===== config.mk =====
export PLATFORM = asap7
export DESIGN_NAME = seg_scan_mux_flat
export DESIGN_NICKNAME = d
export VERILOG_FILES = /design/src/rtl/seg_scan_mux_if.sv /design/src/rtl/seg_scan_mux.sv /design/src/flat_wrapper.sv
export SDC_FILE = /design/constraint.sdc
export NUM_CORES = 1
export LEC_CHECK = 0
export ABC_AREA = 1
export BUFFER_PORTS_ARGS = -buffer_cell BUFx2_ASAP7_75t_R
export CORE_ASPECT_RATIO = 1.25
export CORE_MARGIN = 0.5
export CORE_UTILIZATION = 57
export CORNER = BC
export CTS_BUF_LIST = BUFx4_ASAP7_75t_R BUFx8_ASAP7_75t_R
export DETAILED_ROUTE_END_ITERATION = 7
export PLACE_DENSITY = 0.84
export SYNTH_ARGS = -nofsm -noshare
export SYNTH_HDL_FRONTEND = slang
export SYNTH_SLANG_ARGS = --single-unit

===== constraint.sdc =====
# times in ps, capacitances in fF
create_clock -name clk -period 270 [get_ports clk]
set_input_delay 40.5 -clock clk [delete_from_list [all_inputs] [get_ports clk]]
set_output_delay 40.5 -clock clk [all_outputs]
set_load 2 [all_outputs]

===== src/rtl/seg_scan_mux_if.sv =====
// seg_scan_mux_if: bundle of the channel inputs and display outputs for the
// seven-segment scan multiplexer.
//   ch_data    : NUM_CH*WIDTH flattened channel words, channel k at [k*WIDTH +: WIDTH]
//   ch_enable  : NUM_CH per-channel scan enables
//   mode       : 0 = auto-scan, 1 = manual select
//   man_sel    : SEL_W manual channel index
//   mux_out    : WIDTH registered selected word
//   digit_en_n : NUM_CH registered active-low one-hot digit enable
//   cur_sel    : SEL_W index of the currently selected channel
//   scan_tick  : one-clock pulse on every channel change
// master drives the channel inputs; slave is the multiplexer itself.
interface seg_scan_mux_if #(
  parameter int WIDTH  = 7,
  parameter int NUM_CH = 4
);
  localparam int SEL_W = $clog2(NUM_CH);

  logic [NUM_CH*WIDTH-1:0] ch_data;
  logic [NUM_CH-1:0]       ch_enable;
  logic                    mode;
  logic [SEL_W-1:0]        man_sel;
  logic [WIDTH-1:0]        mux_out;
  logic [NUM_CH-1:0]       digit_en_n;
  logic [SEL_W-1:0]        cur_sel;
  logic                    scan_tick;

  modport master (
    output ch_data, ch_enable, mode, man_sel,
    input  mux_out, digit_en_n, cur_sel, scan_tick
  );

  modport slave (
    input  ch_data, ch_enable, mode, man_sel,
    output mux_out, digit_en_n, cur_sel, scan_tick
  );
endinterface


===== src/rtl/seg_scan_mux.sv =====
// seg_scan_mux: N-channel time multiplexer for the seven-segment display path.
// Scans NUM_CH words of WIDTH bits round-robin, DWELL clocks per channel,
// skipping disabled channels, with a manual-select mode.
// Ports:
//   clk   : system clock, rising edge
//   rst_n : asynchronous active-low reset
//   bus   : seg_scan_mux_if.slave (channel inputs, registered display outputs)
// Optional build macro BLANK_EN: every channel change inserts BLANK_CYCLES
// clocks of dark digits before the new channel is shown.
module seg_scan_mux #(
  parameter int WIDTH        = 7,
  parameter int NUM_CH       = 4,
  parameter int DWELL        = 50000,
  parameter int BLANK_CYCLES = 8
) (
  input  logic          clk,
  input  logic          rst_n,
  seg_scan_mux_if.slave bus
);
  localparam int SEL_W = $clog2(NUM_CH);
  localparam int CNT_W = $clog2(DWELL);

  if (NUM_CH < 2) begin : g_bad_num_ch
    $error("seg_scan_mux: NUM_CH must be at least 2");
  end
  if (DWELL < 2) begin : g_bad_dwell
    $error("seg_scan_mux: DWELL must be at least 2");
  end
  if (BLANK_CYCLES < 1) begin : g_bad_blank
    $error("seg_scan_mux: BLANK_CYCLES must be at least 1");
  end

  typedef enum logic {SHOW, BLANK} state_t;

  state_t            state, state_n;
  logic [SEL_W-1:0]  sel, sel_n;
  logic [CNT_W-1:0]  cnt, cnt_n;
  logic              tick, tick_n;
  logic [WIDTH-1:0]  mux_q, mux_n;
  logic [NUM_CH-1:0] den_q, den_n;

  logic [SEL_W-1:0]  nxt;
  logic [SEL_W-1:0]  target;
  logic [WIDTH-1:0]  word;
  logic [NUM_CH-1:0] onehot_n;
  logic              any_en;
  logic              man_ok;
  logic              change;

`ifdef BLANK_EN
  localparam int BCNT_W = $clog2(BLANK_CYCLES + 1);
  logic [BCNT_W-1:0] bcnt, bcnt_n;
`endif

  // Next enabled channel strictly above sel, wrapping. When sel itself is
  // disabled this is also the lowest enabled index at or above sel.
  always_comb begin
    logic             found;
    logic [SEL_W-1:0] idx;
    nxt   = sel;
    found = 1'b0;
    for (int unsigned i = 1; i < NUM_CH; i++) begin
      idx = SEL_W'((32'(sel) + i) % NUM_CH);
      if (!found && bus.ch_enable[idx]) begin
        nxt   = idx;
        found = 1'b1;
      end
    end
  end

  always_comb begin
    word     = '0;
    onehot_n = '1;
    for (int unsigned k = 0; k < NUM_CH; k++) begin
      if (sel == SEL_W'(k)) begin
        word        = bus.ch_data[k*WIDTH +: WIDTH];
        onehot_n[k] = 1'b0;
      end
    end
  end

  assign any_en = |bus.ch_enable;
  assign man_ok = (32'(bus.man_sel) < NUM_CH) && bus.ch_enable[bus.man_sel];

  always_comb begin
    state_n = state;
    sel_n   = sel;
    cnt_n   = cnt;
    tick_n  = 1'b0;
    mux_n   = mux_q;
    den_n   = den_q;
    target  = sel;
    change  = 1'b0;
`ifdef BLANK_EN
    bcnt_n  = bcnt;
`endif
    case (state)
      SHOW: begin
        mux_n = word;
        den_n = onehot_n;
        // Priority: nothing enabled, valid manual pick, current channel
        // dropped, then manual hold / auto dwell expiry.
        if (!any_en) begin
          cnt_n = '0;
          mux_n = '0;
          den_n = '1;
        end else if (bus.mode && man_ok) begin
          cnt_n  = '0;
          target = bus.man_sel;
          change = (bus.man_sel != sel);
        end else if (!bus.ch_enable[sel]) begin
          cnt_n  = '0;
          target = nxt;
          change = 1'b1;
        end else if (bus.mode) begin
          cnt_n = '0;
        end else if (cnt == CNT_W'(DWELL - 1)) begin
          cnt_n  = '0;
          target = nxt;
          change = (nxt != sel);
        end else begin
          cnt_n = cnt + CNT_W'(1);
        end
        if (change) begin
          sel_n  = target;
          tick_n = 1'b1;
`ifdef BLANK_EN
          state_n = BLANK;
          bcnt_n  = '0;
`endif
        end
      end
`ifdef BLANK_EN
      BLANK: begin
        mux_n = '0;
        den_n = '1;
        if (bcnt == BCNT_W'(BLANK_CYCLES - 1)) begin
          state_n = SHOW;
        end else begin
          bcnt_n = bcnt + BCNT_W'(1);
        end
      end
`endif
      default: state_n = SHOW;
    endcase
  end

  always_ff @(posedge clk or negedge rst_n) begin
    if (!rst_n) begin
      state <= SHOW;
      sel   <= '0;
      cnt   <= '0;
      tick  <= 1'b0;
      mux_q <= '0;
      den_q <= '1;
    end else begin
      state <= state_n;
      sel   <= sel_n;
      cnt   <= cnt_n;
      tick  <= tick_n;
      mux_q <= mux_n;
      den_q <= den_n;
    end
  end

`ifdef BLANK_EN
  always_ff @(posedge clk or negedge rst_n) begin
    if (!rst_n) begin
      bcnt <= '0;
    end else begin
      bcnt <= bcnt_n;
    end
  end
`endif

  assign bus.mux_out    = mux_q;
  assign bus.digit_en_n = den_q;
  assign bus.cur_sel    = sel;
  assign bus.scan_tick  = tick;
endmodule


===== src/flat_wrapper.sv =====
// flat-port wrapper written by rule: the top's interface ports become plain ports
module seg_scan_mux_flat 
#(
  parameter int WIDTH        = 7,
  parameter int NUM_CH       = 4,
  parameter int DWELL        = 50000,
  parameter int BLANK_CYCLES = 8
)
  (clk, rst_n, bus_ch_data, bus_ch_enable, bus_mode, bus_man_sel, bus_mux_out, bus_digit_en_n, bus_cur_sel, bus_scan_tick);
  seg_scan_mux_if #(.WIDTH(WIDTH), .NUM_CH(NUM_CH)) bus_i ();
  input  logic clk;
  input  logic rst_n;
  input wire logic [$bits(bus_i.ch_data)-1:0] bus_ch_data;
  input wire logic [$bits(bus_i.ch_enable)-1:0] bus_ch_enable;
  input wire logic [$bits(bus_i.mode)-1:0] bus_mode;
  input wire logic [$bits(bus_i.man_sel)-1:0] bus_man_sel;
  output wire logic [$bits(bus_i.mux_out)-1:0] bus_mux_out;
  output wire logic [$bits(bus_i.digit_en_n)-1:0] bus_digit_en_n;
  output wire logic [$bits(bus_i.cur_sel)-1:0] bus_cur_sel;
  output wire logic [$bits(bus_i.scan_tick)-1:0] bus_scan_tick;
  assign bus_i.ch_data = bus_ch_data;
  assign bus_i.ch_enable = bus_ch_enable;
  assign bus_i.mode = bus_mode;
  assign bus_i.man_sel = bus_man_sel;
  assign bus_mux_out = bus_i.mux_out;
  assign bus_digit_en_n = bus_i.digit_en_n;
  assign bus_cur_sel = bus_i.cur_sel;
  assign bus_scan_tick = bus_i.scan_tick;
  seg_scan_mux #(.WIDTH(WIDTH), .NUM_CH(NUM_CH), .DWELL(DWELL), .BLANK_CYCLES(BLANK_CYCLES)) u_core (.clk(clk), .rst_n(rst_n), .bus(bus_i));
endmodule

==> reports/metrics.cfg, run 1 <==
[outcome]
run_status=finished, final reports clean

[sta]
fin_tns_setup_ps=0
period_minus_slack_ps=223
maxSlewViolCount=0
tightest_slew_ps=101
timing.fmax_mhz=4480
rsz0062_at_grt=no
hold_viol_final=0
fin_worst_skew_ps=2.67
hold_ws_ps=14.8
min_period_over_period_pct=82.6
relSlewSlack_pct=68.3
setup_violations=0

[pwr]
power_density_nw_per_um2=23700
peakVddDrop_uv=5180
p_leak_nw=18.1

[detailed_routing]
avgRoutedWirePerCell_um=1.35
drc=0
drt_iter0_markers=37
vias_per_cell=5.71
wl_m4_um=25
dr.pass1.iters=2
vias=2113
m3_wirelength_um=286
drtAntennaViolNets=0
wl_m2_um=155
wirelength_um=498

[setup_path]
start_kind=register
cp_max_fo=14
regToRegStartpoint=u_core.bus.cur_sel[0]$_DFFE_PN0P_
startpoint=u_core.bus.cur_sel[0]$_DFFE_PN0P_
worstPathArrival_ps=249
crit_required_ps=296
endpoint_kind=register
crit_type=reg2reg

[cts]
cts_buffers=5
clock_path_buffers=2
clock_latency_ps=40
post_cts_resized=0
clkSlewWorstSetupHoldPaths_ps=14
holdBufCountCts=0
h-tree-depth=2
cts_tree=built
clock-root-buffer=BUFx4
postCtsSetupBuffers=0
clock-sinks=30

[global_routing]
grt_pass1_vias=2180
grt_max_degree=31
grt_first_pass_wirelength_um=853
track_usage_pct=9.58
grt-ovfl-total=0

[flow_run]
cap_violations=0

[cells_and_area]
syn2layout_area_growth_pct=22.6
multi_input_area_sq_um=15.8
layout.area.seq_sq_um=11.4
drive_gt1_share_pct=35.5
nets=346
final_cells=370
final_common_cell=BUFx2
final_cell_mix=50 x BUFx2, 38 x INVx1, 30 x DFFASRHQNx1, 30 x TIEHIx1, 28 x NAND2x1
fillCellCount=292
n_antenna_cell=0

[floorplan]
std_cell_rows=30
die_w_um=7.54
num_io_pins=51
start_util_pct=58.1
core_region_area_sq_um=52.5
die_y_um=9.18
die-area_sq_um=69.3

[placement]
dp_hpwl_um=409
dp_cells=362
port_buffers=50
gp_congestion=0.527

[yosys]
avgSynthCellArea_sq_um=0.134
ys_warn_count=1
synth_seq_cells=30
ys_seq_area_share_pct=37.3
syn_inst=227
synth_area_sq_um=30.5
yosysUniqueCellTypes=30

[hold_path]
holdCritPathClass=in2async

[cells in the mapped netlist (all sizes together)]
cell       instances  area (sq um)
AND2               9         0.787
AO21               5         0.437
XOR2               1         0.175
INV               46          2.41
AO22              14          1.84
OR2                1        0.0875
NAND3              4         0.642
BUF                5         0.889
NOR2              21          2.13
AND3              11          1.08
AOI21              9          1.05
AND4               2         0.204
NOR3               2         0.321
XNOR2              2         0.321
OAI21              9          1.05
DFFASRHQN         30          11.4
OA21              14          1.43
OR4                2         0.204
TIEHI              1        0.0437
NAND2             39          4.05
[per-layer routing]
| layer | global-route usage (%) | share of wire [%] |
|---|---|---|
| M2 | 17.7 | 31 |
| M3 | 22.0 | 57 |
| M4 | 2.17 | 5.0 |
| M5 | 4.25 | 6.0 |
| M6 | 0 | 0 |
| M7 | 0 | 0 |
[sequential cells by signal, indices dropped and copies added, names as in the netlist]
name                   count
u_core.bus.digit_en_n      4
u_core.bus.mux_out         7
u_core.cnt                16
u_core.bus.scan_tick       1
u_core.bus.cur_sel         2
[critical path, cell delays in order, from the launching register on]
cell,delay [ps]
DFFASRHQNx1,39
BUFx3,31
NAND2x1,24
AND3x4,23
NOR2x2,10
NOR2x2,12
NAND2x2,11
INVx3,14
OA21x2,18
OA21x2,15
[final cells by class]
type                       instances  share of cell area, %
sequential                        30                   30.4
timing repair buffer              51                   9.98
tie                               30                   3.51
inverter                          46                   6.43
multi-input combinational        145                   42.2
tap                               60                   4.68
clock buffer                       8                   2.77
[stage by stage]
| stage | area [sq um] | power [W] | utilization, % | setup WS (ps) |
|---|---|---|---|---|
| 2_1_floorplan | 31.8 | 0.000690 | - | 73.2 |
| 3_3_place_gp | 36.4 | 0.000740 | 69.3 | 59.0 |
| 3_5_place_dp | 36.4 | 0.000745 | 69.3 | 54.7 |
| 4_1_cts | 37.4 | 0.000892 | 71.3 | 51.9 |
| 5_1_grt | 37.4 | 0.000919 | 71.3 | 44.1 |
| 6_report | 37.4 | 0.000888 | 71.3 | 46.9 |
[cell families (layout without fill, tap and decap cells)]
| kind of cell | Yosys count | count (layout) | share of synthesized area [%] |
|---|---|---|---|
| AOI/OAI and AO/OA | 51 | 51 | 19.0 |
| xor gates and xnor gates | 3 | 3 | 1.62 |
| buffers and inverters | 51 | 105 | 10.8 |
| DFF | 30 | 30 | 37.3 |
| other | 1 | 30 | 0.143 |
| and+or+nand+nor | 91 | 91 | 31.2 |
[where the power goes]
group	internal, W	switching (W)
combinational	0.000223	0.000297
sequential	0.000193	0.0000246
clock	0.0000937	0.0000559
total	0.000510	0.000378
[worst paths after layout]
path	endpoint	slack, ps	cells past startpoint
hold / removal	u_core.cnt[11]$_DFF_PN0_	15	1
setup reg to reg	u_core.cnt[6]$_DFF_PN0_	47	9
max in group asynchronous	u_core.bus.digit_en_n[2]$_DFF_PN1_	207	1
min in group clk	u_core.cnt[0]$_DFF_PN0_	22	3
setup / recovery	u_core.cnt[6]$_DFF_PN0_	47	9
hold reg to reg	u_core.cnt[0]$_DFF_PN0_	49	1
(Power assumes the default switching activity.)
==> run 2, diff against run 1 <==
==> constraint.sdc (replaced) <==
# times in ps, capacitances in fF
create_clock -name clk -period 230 [get_ports clk]
set_input_delay 34.5 -clock clk [delete_from_list [all_inputs] [get_ports clk]]
set_output_delay 34.5 -clock clk [all_outputs]
set_load 2 [all_outputs]
==> run 2 against run 1 <==
Net effect:
- setup slack got worse by 29 ps
- via count increased by 0.43%
- routed wire length decreased by 3.0%
- clock skew fell by 0.32 ps
- first-iteration DRC count shrank 35%
- largest cell class unchanged
- global-route usage down 0.28 points
- critical path depth did not move
==> reports/metrics.cfg, run 2 (same netlist as run 1, synthesis figures left out) <==
[cts]
clock_latency_ps=40  ; about the same
clock-sinks=30  ; unchanged
clock_path_buffers=2  ; unchanged
holdBufCountCts=0  ; unchanged
h-tree-depth=2  ; unchanged
cts_buffers=5  ; unchanged
postCtsSetupBuffers=0  ; unchanged
post_cts_resized=0  ; unchanged
clock-root-buffer=BUFx4  ; unchanged
clkSlewWorstSetupHoldPaths_ps=15  ; was 14 ps
cts_tree=built  ; unchanged

[sta]
tightest_slew_ps=105  ; was 101 ps
min_period_over_period_pct=92.1  ; was 82.6%
timing.fmax_mhz=4720  ; was 4480 MHz
maxSlewViolCount=0  ; unchanged
fin_worst_skew_ps=2.35  ; was 2.67 ps
fin_tns_setup_ps=0  ; unchanged
period_minus_slack_ps=212  ; was 223 ps
relSlewSlack_pct=67.2  ; was 68.3%
worst_slack_ps=18.3  ; was 46.9 ps
hold_viol_final=0  ; unchanged
rsz0062_at_grt=no  ; unchanged
setup_violations=0  ; unchanged

[global_routing]
grt_max_degree=31  ; unchanged
grt_pass1_vias=2044  ; was 2180
grt-ovfl-total=0  ; unchanged
grt_first_pass_wirelength_um=824  ; was 853 um
track_usage_pct=9.30  ; was 9.58%

[flow_run]
cap_violations=0  ; unchanged

[detailed_routing]
drtAntennaViolNets=0  ; unchanged
wirelength_um=483  ; was 498 um
avgRoutedWirePerCell_um=1.30  ; was 1.35 um
vias=2122  ; was 2113
drt_iter0_markers=24  ; was 37
dr.pass1.iters=4  ; was 2
vias_per_cell=5.72  ; was 5.71
drc=0  ; unchanged

[cells_and_area]
n_antenna_cell=0  ; unchanged
final_core_util_pct=70.9  ; was 71.3%
syn2layout_area_growth_pct=22.0  ; was 22.6%
drive_gt1_share_pct=35.7  ; was 35.5%
largest_reg_flops=16  ; unchanged
design_area_sq_um=37.2  ; was 37.4 sq um
final_common_cell=BUFx2  ; unchanged
top_register=u_core.cnt  ; unchanged
nets=347  ; was 346
final_cell_mix=50 x BUFx2, 38 x INVx1, 30 x DFFASRHQNx1, 30 x TIEHIx1, 28 x NAND2x1  ; unchanged

[setup_path]
path_buf_inv=2  ; unchanged
cp_top_family=simple AND/OR/NAND/NOR gates  ; unchanged
critPathMaxStageDelay_ps=43  ; was 39 ps
endpoint_kind=register  ; unchanged
crit_type=reg2reg  ; unchanged
start_kind=register  ; unchanged
path_cells=BUFx6f, NAND2x1, AND3x4, NOR2x2, NOR2x2, NAND2x2, INVx3, OA21x2, OA21x2  ; was BUFx3, NAND2x1, AND3x4, NOR2x2, NOR2x2, NAND2x2, INVx3, OA21x2, OA21x2
critPathSlowestCell=DFFASRHQNx1  ; unchanged
crit_required_ps=257  ; was 296 ps
worstPathArrival_ps=239  ; was 249 ps
cp_max_fo=14  ; unchanged

[placement]
dp_slack_ps=25.2  ; was 54.7 ps
dp_hpwl_um=400  ; was 409 um
port_buffers=50  ; unchanged
gp_congestion=0.521  ; was 0.527
dpl_cell_area_sq_um=36.5  ; was 36.4 sq um

[floorplan]
std_cell_rows=30  ; unchanged
die_w_um=7.54  ; unchanged
start_util_pct=58.1  ; unchanged
core_region_area_sq_um=52.5  ; unchanged
die-area_sq_um=69.3  ; unchanged
num_io_pins=51  ; unchanged
die_y_um=9.18  ; unchanged

[pwr]
clockPowerShare_pct=12.7  ; was 16.8%
power_density_nw_per_um2=26800  ; was 23700 nW/um^2
power_frac_comb_pct=62.2  ; was 58.6%
peakVddDrop_uv=6060  ; was 5180 uV
seqPwrFrac_pct=25.1  ; was 24.6%
internal_power_w=0.000550  ; was 0.000510 W
p_leak_nw=17.9  ; was 18.1 nW
switching_share_pct=44.9  ; was 42.5%
switchingPower_w=0.000448  ; was 0.000378 W

[outcome]
run_status=finished, final reports clean  ; unchanged

[hold_path]
holdCritPathClass=in2async  ; unchanged

[run 2: cell types whose count changed in the layout (fill, tap and decap cells not counted)]
cell | before | now
BUFx6f | 0 | 1
INVx3 | 2 | 3
BUFx8 | 3 | 0
INVx2 | 3 | 5
[run 2: final timing paths]
check,start,endpoint,slack [ps],depth (start not counted)
setup reg to reg,u_core.bus.cur_sel[0]$_DFFE_PN0P_,u_core.cnt[6]$_DFF_PN0_,18,9
hold / removal,rst_n,u_core.cnt[2]$_DFF_PN0_,7,1
min in group clk,bus_mode,u_core.cnt[0]$_DFF_PN0_,16,3
setup / recovery,u_core.bus.cur_sel[0]$_DFFE_PN0P_,u_core.cnt[6]$_DFF_PN0_,18,9
max in group asynchronous,rst_n,u_core.bus.digit_en_n[2]$_DFF_PN1_,172,1
hold reg to reg,u_core.cnt[0]$_DFF_PN0_,u_core.cnt[0]$_DFF_PN0_,48,1
[run 2: metrics by stage]
step                hold WS [ps]  instances  power [W]
global route                6.39        371    0.00104
finish                      6.89        371   0.000998
detailed placement          47.4        363   0.000879
floorplan                   8.71        256   0.000810
global placement            47.8        363   0.000874
CTS                         9.30        371    0.00100
[run 2: power by group through the flow]
| stage | Sequential (W) | Clock, W | Combinational [W] |
|---|---|---|---|
| 6_report | 0.000250 | 0.000127 | 0.000621 |
| 5_1_grt | 0.000253 | 0.000133 | 0.000649 |
| 4_1_cts | 0.000251 | 0.000128 | 0.000625 |
| 3_5_place_dp | 0.000255 | 0 | 0.000624 |
| 3_3_place_gp | 0.000255 | 0 | 0.000620 |
| 2_1_floorplan | 0.000250 | 0 | 0.000560 |
[run 2: layout make-up]
type | count | area (sq um)
Clock buffer | 5 | 0.510
Clock inverter | 3 | 0.190
Fill cell | 318 | 15.3
Inverter | 46 | 2.41
Multi-Input combinational cell | 145 | 15.8
Sequential cell | 30 | 11.4
Tap cell | 60 | 1.75
Tie cell | 30 | 1.31
Timing Repair Buffer | 52 | 3.88
[run 2: metal layers]
metal / up-vias / GRT usage (%) / routed length [um]
M1: 853 / - / -
M2: 1131 / 17.5 / 159
M3: 91 / 20.5 / 264
M4: 47 / 2.29 / 23
M5: 0 / 4.81 / 35
M6: 0 / 0 / 0
M7: - / 0 / 0
[run 2: worst register-to-register path, stage delays in order, from the launching register on]
cell	delay, ps
DFFASRHQNx1	43
BUFx6f	24
NAND2x1	25
AND3x4	23
NOR2x2	10
NOR2x2	12
NAND2x2	11
INVx3	15
OA21x2	20
OA21x2	16
==> run 3, diff against run 2 <==
--- a/config.mk
+++ b/config.mk
@@ -5,15 +5,14 @@
 export SDC_FILE = /design/constraint.sdc
 export NUM_CORES = 1
 export LEC_CHECK = 0
-export ABC_AREA = 1
 export BUFFER_PORTS_ARGS = -buffer_cell BUFx2_ASAP7_75t_R
 export CORE_ASPECT_RATIO = 1.25
 export CORE_MARGIN = 0.5
-export CORE_UTILIZATION = 57
+export CORE_UTILIZATION = 56
 export CORNER = BC
 export CTS_BUF_LIST = BUFx4_ASAP7_75t_R BUFx8_ASAP7_75t_R
 export DETAILED_ROUTE_END_ITERATION = 7
-export PLACE_DENSITY = 0.84
+export PLACE_DENSITY = 0.83
 export SYNTH_ARGS = -nofsm -noshare
 export SYNTH_HDL_FRONTEND = slang
 export SYNTH_SLANG_ARGS = --single-unit
==> run 3 against run 2 <==
Net effect:
- core utilization up 6.1 points
- clock skew up 0.094 ps
- hold slack about the same
- largest cell class unchanged
==> reports/metrics.cfg, run 3 <==
[outcome]
run_status=finished, final reports clean  ; unchanged

[pwr]
switchingPower_w=0.000331  ; was 0.000448 W
seqPwrFrac_pct=26.8  ; was 25.1%
clockPowerShare_pct=15.7  ; was 12.7%
switching_share_pct=35.8  ; was 44.9%
internal_power_w=0.000593  ; was 0.000550 W
p_leak_nw=19.2  ; was 17.9 nW
peakVddDrop_uv=7550  ; was 6060 uV
power_density_nw_per_um2=25500  ; was 26800 nW/um^2
power.total_w=0.000923  ; was 0.000998 W
power_frac_comb_pct=57.5  ; was 62.2%

[yosys]
syn_inst=207  ; was 227
async_reset_ff_share_pct=100  ; unchanged
synth_area_sq_um=27.6  ; was 30.5 sq um
synth_flop_cell=DFFASRHQNx1  ; unchanged
yosysUniqueCellTypes=34  ; was 30
ys_seq_area_share_pct=41.2  ; was 37.3%
avgSynthCellArea_sq_um=0.133  ; was 0.134 sq um
synthTopCellsByCount=30 x DFFASRHQNx1, 26 x INVx1, 20 x AND2x2  ; was 38 x INVx1, 30 x DFFASRHQNx1, 28 x NAND2x1
synth_seq_cells=30  ; unchanged
yosysTopAreaCell=DFFASRHQNx1  ; unchanged
ys_warn_count=1  ; unchanged
synthTopCellsByArea=DFFASRHQNx1 41%, AND2x2 6.3%, AO21x1 5.7%  ; was DFFASRHQNx1 37%, NAND2x1 8.0%, AO22x1 6.0%
yosysMostFrequentCell=DFFASRHQNx1  ; was INVx1
synth_top_area_share_pct=41.2  ; was 37.3%

[detailed_routing]
wl_m2_um=169  ; was 159 um
vias_per_cell=6.10  ; was 5.72
drtAntennaViolNets=0  ; unchanged
m3_wirelength_um=273  ; was 264 um
dr.pass1.iters=4  ; unchanged
avgRoutedWirePerCell_um=1.40  ; was 1.30 um
drt_iter0_markers=58  ; was 24
drc=0  ; unchanged
wl_m4_um=33  ; was 23 um
vias=2203  ; was 2122
wirelength_um=504  ; was 483 um

[cells_and_area]
largest_reg_flops=16  ; unchanged
fillCellCount=250  ; was 318
final_core_util_pct=77.0  ; was 70.9%
syn2layout_area_growth_pct=31.2  ; was 22.0%
top_register=u_core.cnt  ; unchanged
layout.area.seq_sq_um=11.4  ; unchanged
drive_gt1_share_pct=43.9  ; was 35.7%
n_antenna_cell=0  ; unchanged
final_cell_mix=50 x BUFx2, 30 x DFFASRHQNx1, 30 x TIEHIx1  ; was 50 x BUFx2, 38 x INVx1, 30 x DFFASRHQNx1, 30 x TIEHIx1, 28 x NAND2x1
final_common_cell=BUFx2  ; unchanged
nets=341  ; was 347
final_cells=361  ; was 371
multi_input_area_sq_um=14.3  ; was 15.8 sq um

[sta]
rsz0062_at_grt=no  ; unchanged
worst_slack_ps=10.5  ; was 18.3 ps
min_period_over_period_pct=95.4  ; was 92.1%
hold_viol_final=0  ; unchanged
period_minus_slack_ps=220  ; was 212 ps
setup_violations=0  ; unchanged
timing.fmax_mhz=4560  ; was 4720 MHz
fin_worst_skew_ps=2.44  ; was 2.35 ps
tightest_slew_ps=99.4  ; was 105 ps
maxSlewViolCount=0  ; unchanged
relSlewSlack_pct=68.9  ; was 67.2%

[cts]
clock_latency_ps=40  ; about the same
cts_buffers=5  ; unchanged
clkSlewWorstSetupHoldPaths_ps=14  ; was 15 ps
postCtsSetupBuffers=0  ; unchanged
post_cts_resized=0  ; unchanged
clock-root-buffer=BUFx4  ; unchanged
h-tree-depth=2  ; unchanged
cts_tree=built  ; unchanged
clock_path_buffers=2  ; unchanged
holdBufCountCts=0  ; unchanged
clock-sinks=30  ; unchanged

[placement]
port_buffers=50  ; unchanged
dp_slack_ps=13.4  ; was 25.2 ps
dp_hpwl_um=395  ; was 400 um
dp_cells=349  ; was 363
gp_congestion=0.512  ; was 0.521

[setup_path]
crit_type=reg2reg  ; unchanged
cp_max_fo=4  ; was 14
start_kind=register  ; unchanged
crit_required_ps=257  ; about the same
worstPathArrival_ps=247  ; was 239 ps
endpoint_kind=register  ; unchanged

[global_routing]
grt_max_degree=31  ; unchanged
grt-ovfl-total=0  ; unchanged
grt_first_pass_wirelength_um=838  ; was 824 um
track_usage_pct=10.4  ; was 9.30%
grt_pass1_vias=1967  ; was 2044

[floorplan]
num_io_pins=51  ; unchanged
die_y_um=8.84  ; was 9.18 um
die-area_sq_um=64.3  ; was 69.3 sq um
start_util_pct=58.7  ; was 58.1%
std_cell_rows=28  ; was 30
die_w_um=7.28  ; was 7.54 um
core_region_area_sq_um=46.9  ; was 52.5 sq um

[flow_run]
cap_violations=0  ; unchanged

[hold_path]
holdCritPathClass=in2async  ; unchanged

-- run 3: changes by cell type after synthesis, moves of 11 or more --
cell,change
AO21x1,+13
NAND2x2,-11
NAND2x1,-13
AND2x2,+11
OA21x2,-12
INVx1,-12
AO22x1,-13
-- run 3: final timing paths --
kind,from,end,slack [ps],cells after the start
min in group clk,bus_mode,u_core.cnt[3]$_DFF_PN0_,23,3
worst max-delay path,u_core.cnt[4]$_DFF_PN0_,u_core.cnt[15]$_DFF_PN0_,10,6
max in group asynchronous,rst_n,u_core.bus.digit_en_n[0]$_DFF_PN1_,175,1
worst min-delay path,rst_n,u_core.cnt[14]$_DFF_PN0_,7,1
worst min register to register,u_core.cnt[10]$_DFF_PN0_,u_core.cnt[10]$_DFF_PN0_,51,2
worst max register to register,u_core.cnt[4]$_DFF_PN0_,u_core.cnt[15]$_DFF_PN0_,10,6
-- run 3: power groups by stage --
stage | logic [W] | registers [W] | clock network [W]
6_report | 0.000531 | 0.000248 | 0.000145
3_5_place_dp | 0.000493 | 0.000263 | 0
3_3_place_gp | 0.000491 | 0.000263 | 0
5_1_grt | 0.000554 | 0.000250 | 0.000154
4_1_cts | 0.000493 | 0.000259 | 0.000146
2_1_floorplan | 0.000378 | 0.000260 | 0
-- run 3: metal layers --
layer | part of all wire, % | GRT usage [%]
M5 | 5.6 | 5.00
M2 | 34 | 22.8
M6 | 0 | 0
M4 | 6.5 | 1.97
M3 | 54 | 21.2
M7 | 0 | 0
-- run 3: cells by family after synthesis --
| family | after synthesis | share of synthesized area [%] |
|---|---|---|
| and+or+nand+nor | 93 | 32.0 |
| buffers and inverters | 36 | 6.77 |
| other | 1 | 0.159 |
| AOI/OAI and AO/OA | 43 | 17.5 |
| DFF | 30 | 41.2 |
| xor gates and xnor gates | 4 | 2.33 |
-- run 3: critical path, stage by stage, from the launching register on --
cell and delay, ps:
DFFASRHQNx1 43, OR5x1 37, OR4x2 34, OR3x2 28
OR3x1 25, XOR2x2 26, AND2x4 13
-- run 3: area by class of cell --
| type | instances | share of cell area, % |
|---|---|---|
| clock buffers | 6 | 1.89 |
| clock inverters | 2 | 0.403 |
| inverters | 26 | 3.14 |
| multi-input cells | 140 | 39.5 |
| flip-flops and latches | 30 | 31.4 |
| well taps | 56 | 4.51 |
| tie cells | 30 | 3.63 |
| repair buffers | 71 | 15.5 |
-- run 3: metrics by stage --
step	cell area, sq um	hold slack [ps]	TNS [ps]
4_1_cts	35.7	8.07	0
3_3_place_gp	34.9	50.3	0
3_5_place_dp	34.9	50.7	0
2_1_floorplan	28.8	8.71	-4.84
5_1_grt	36.2	7.05	0
6_report	36.2	6.91	0
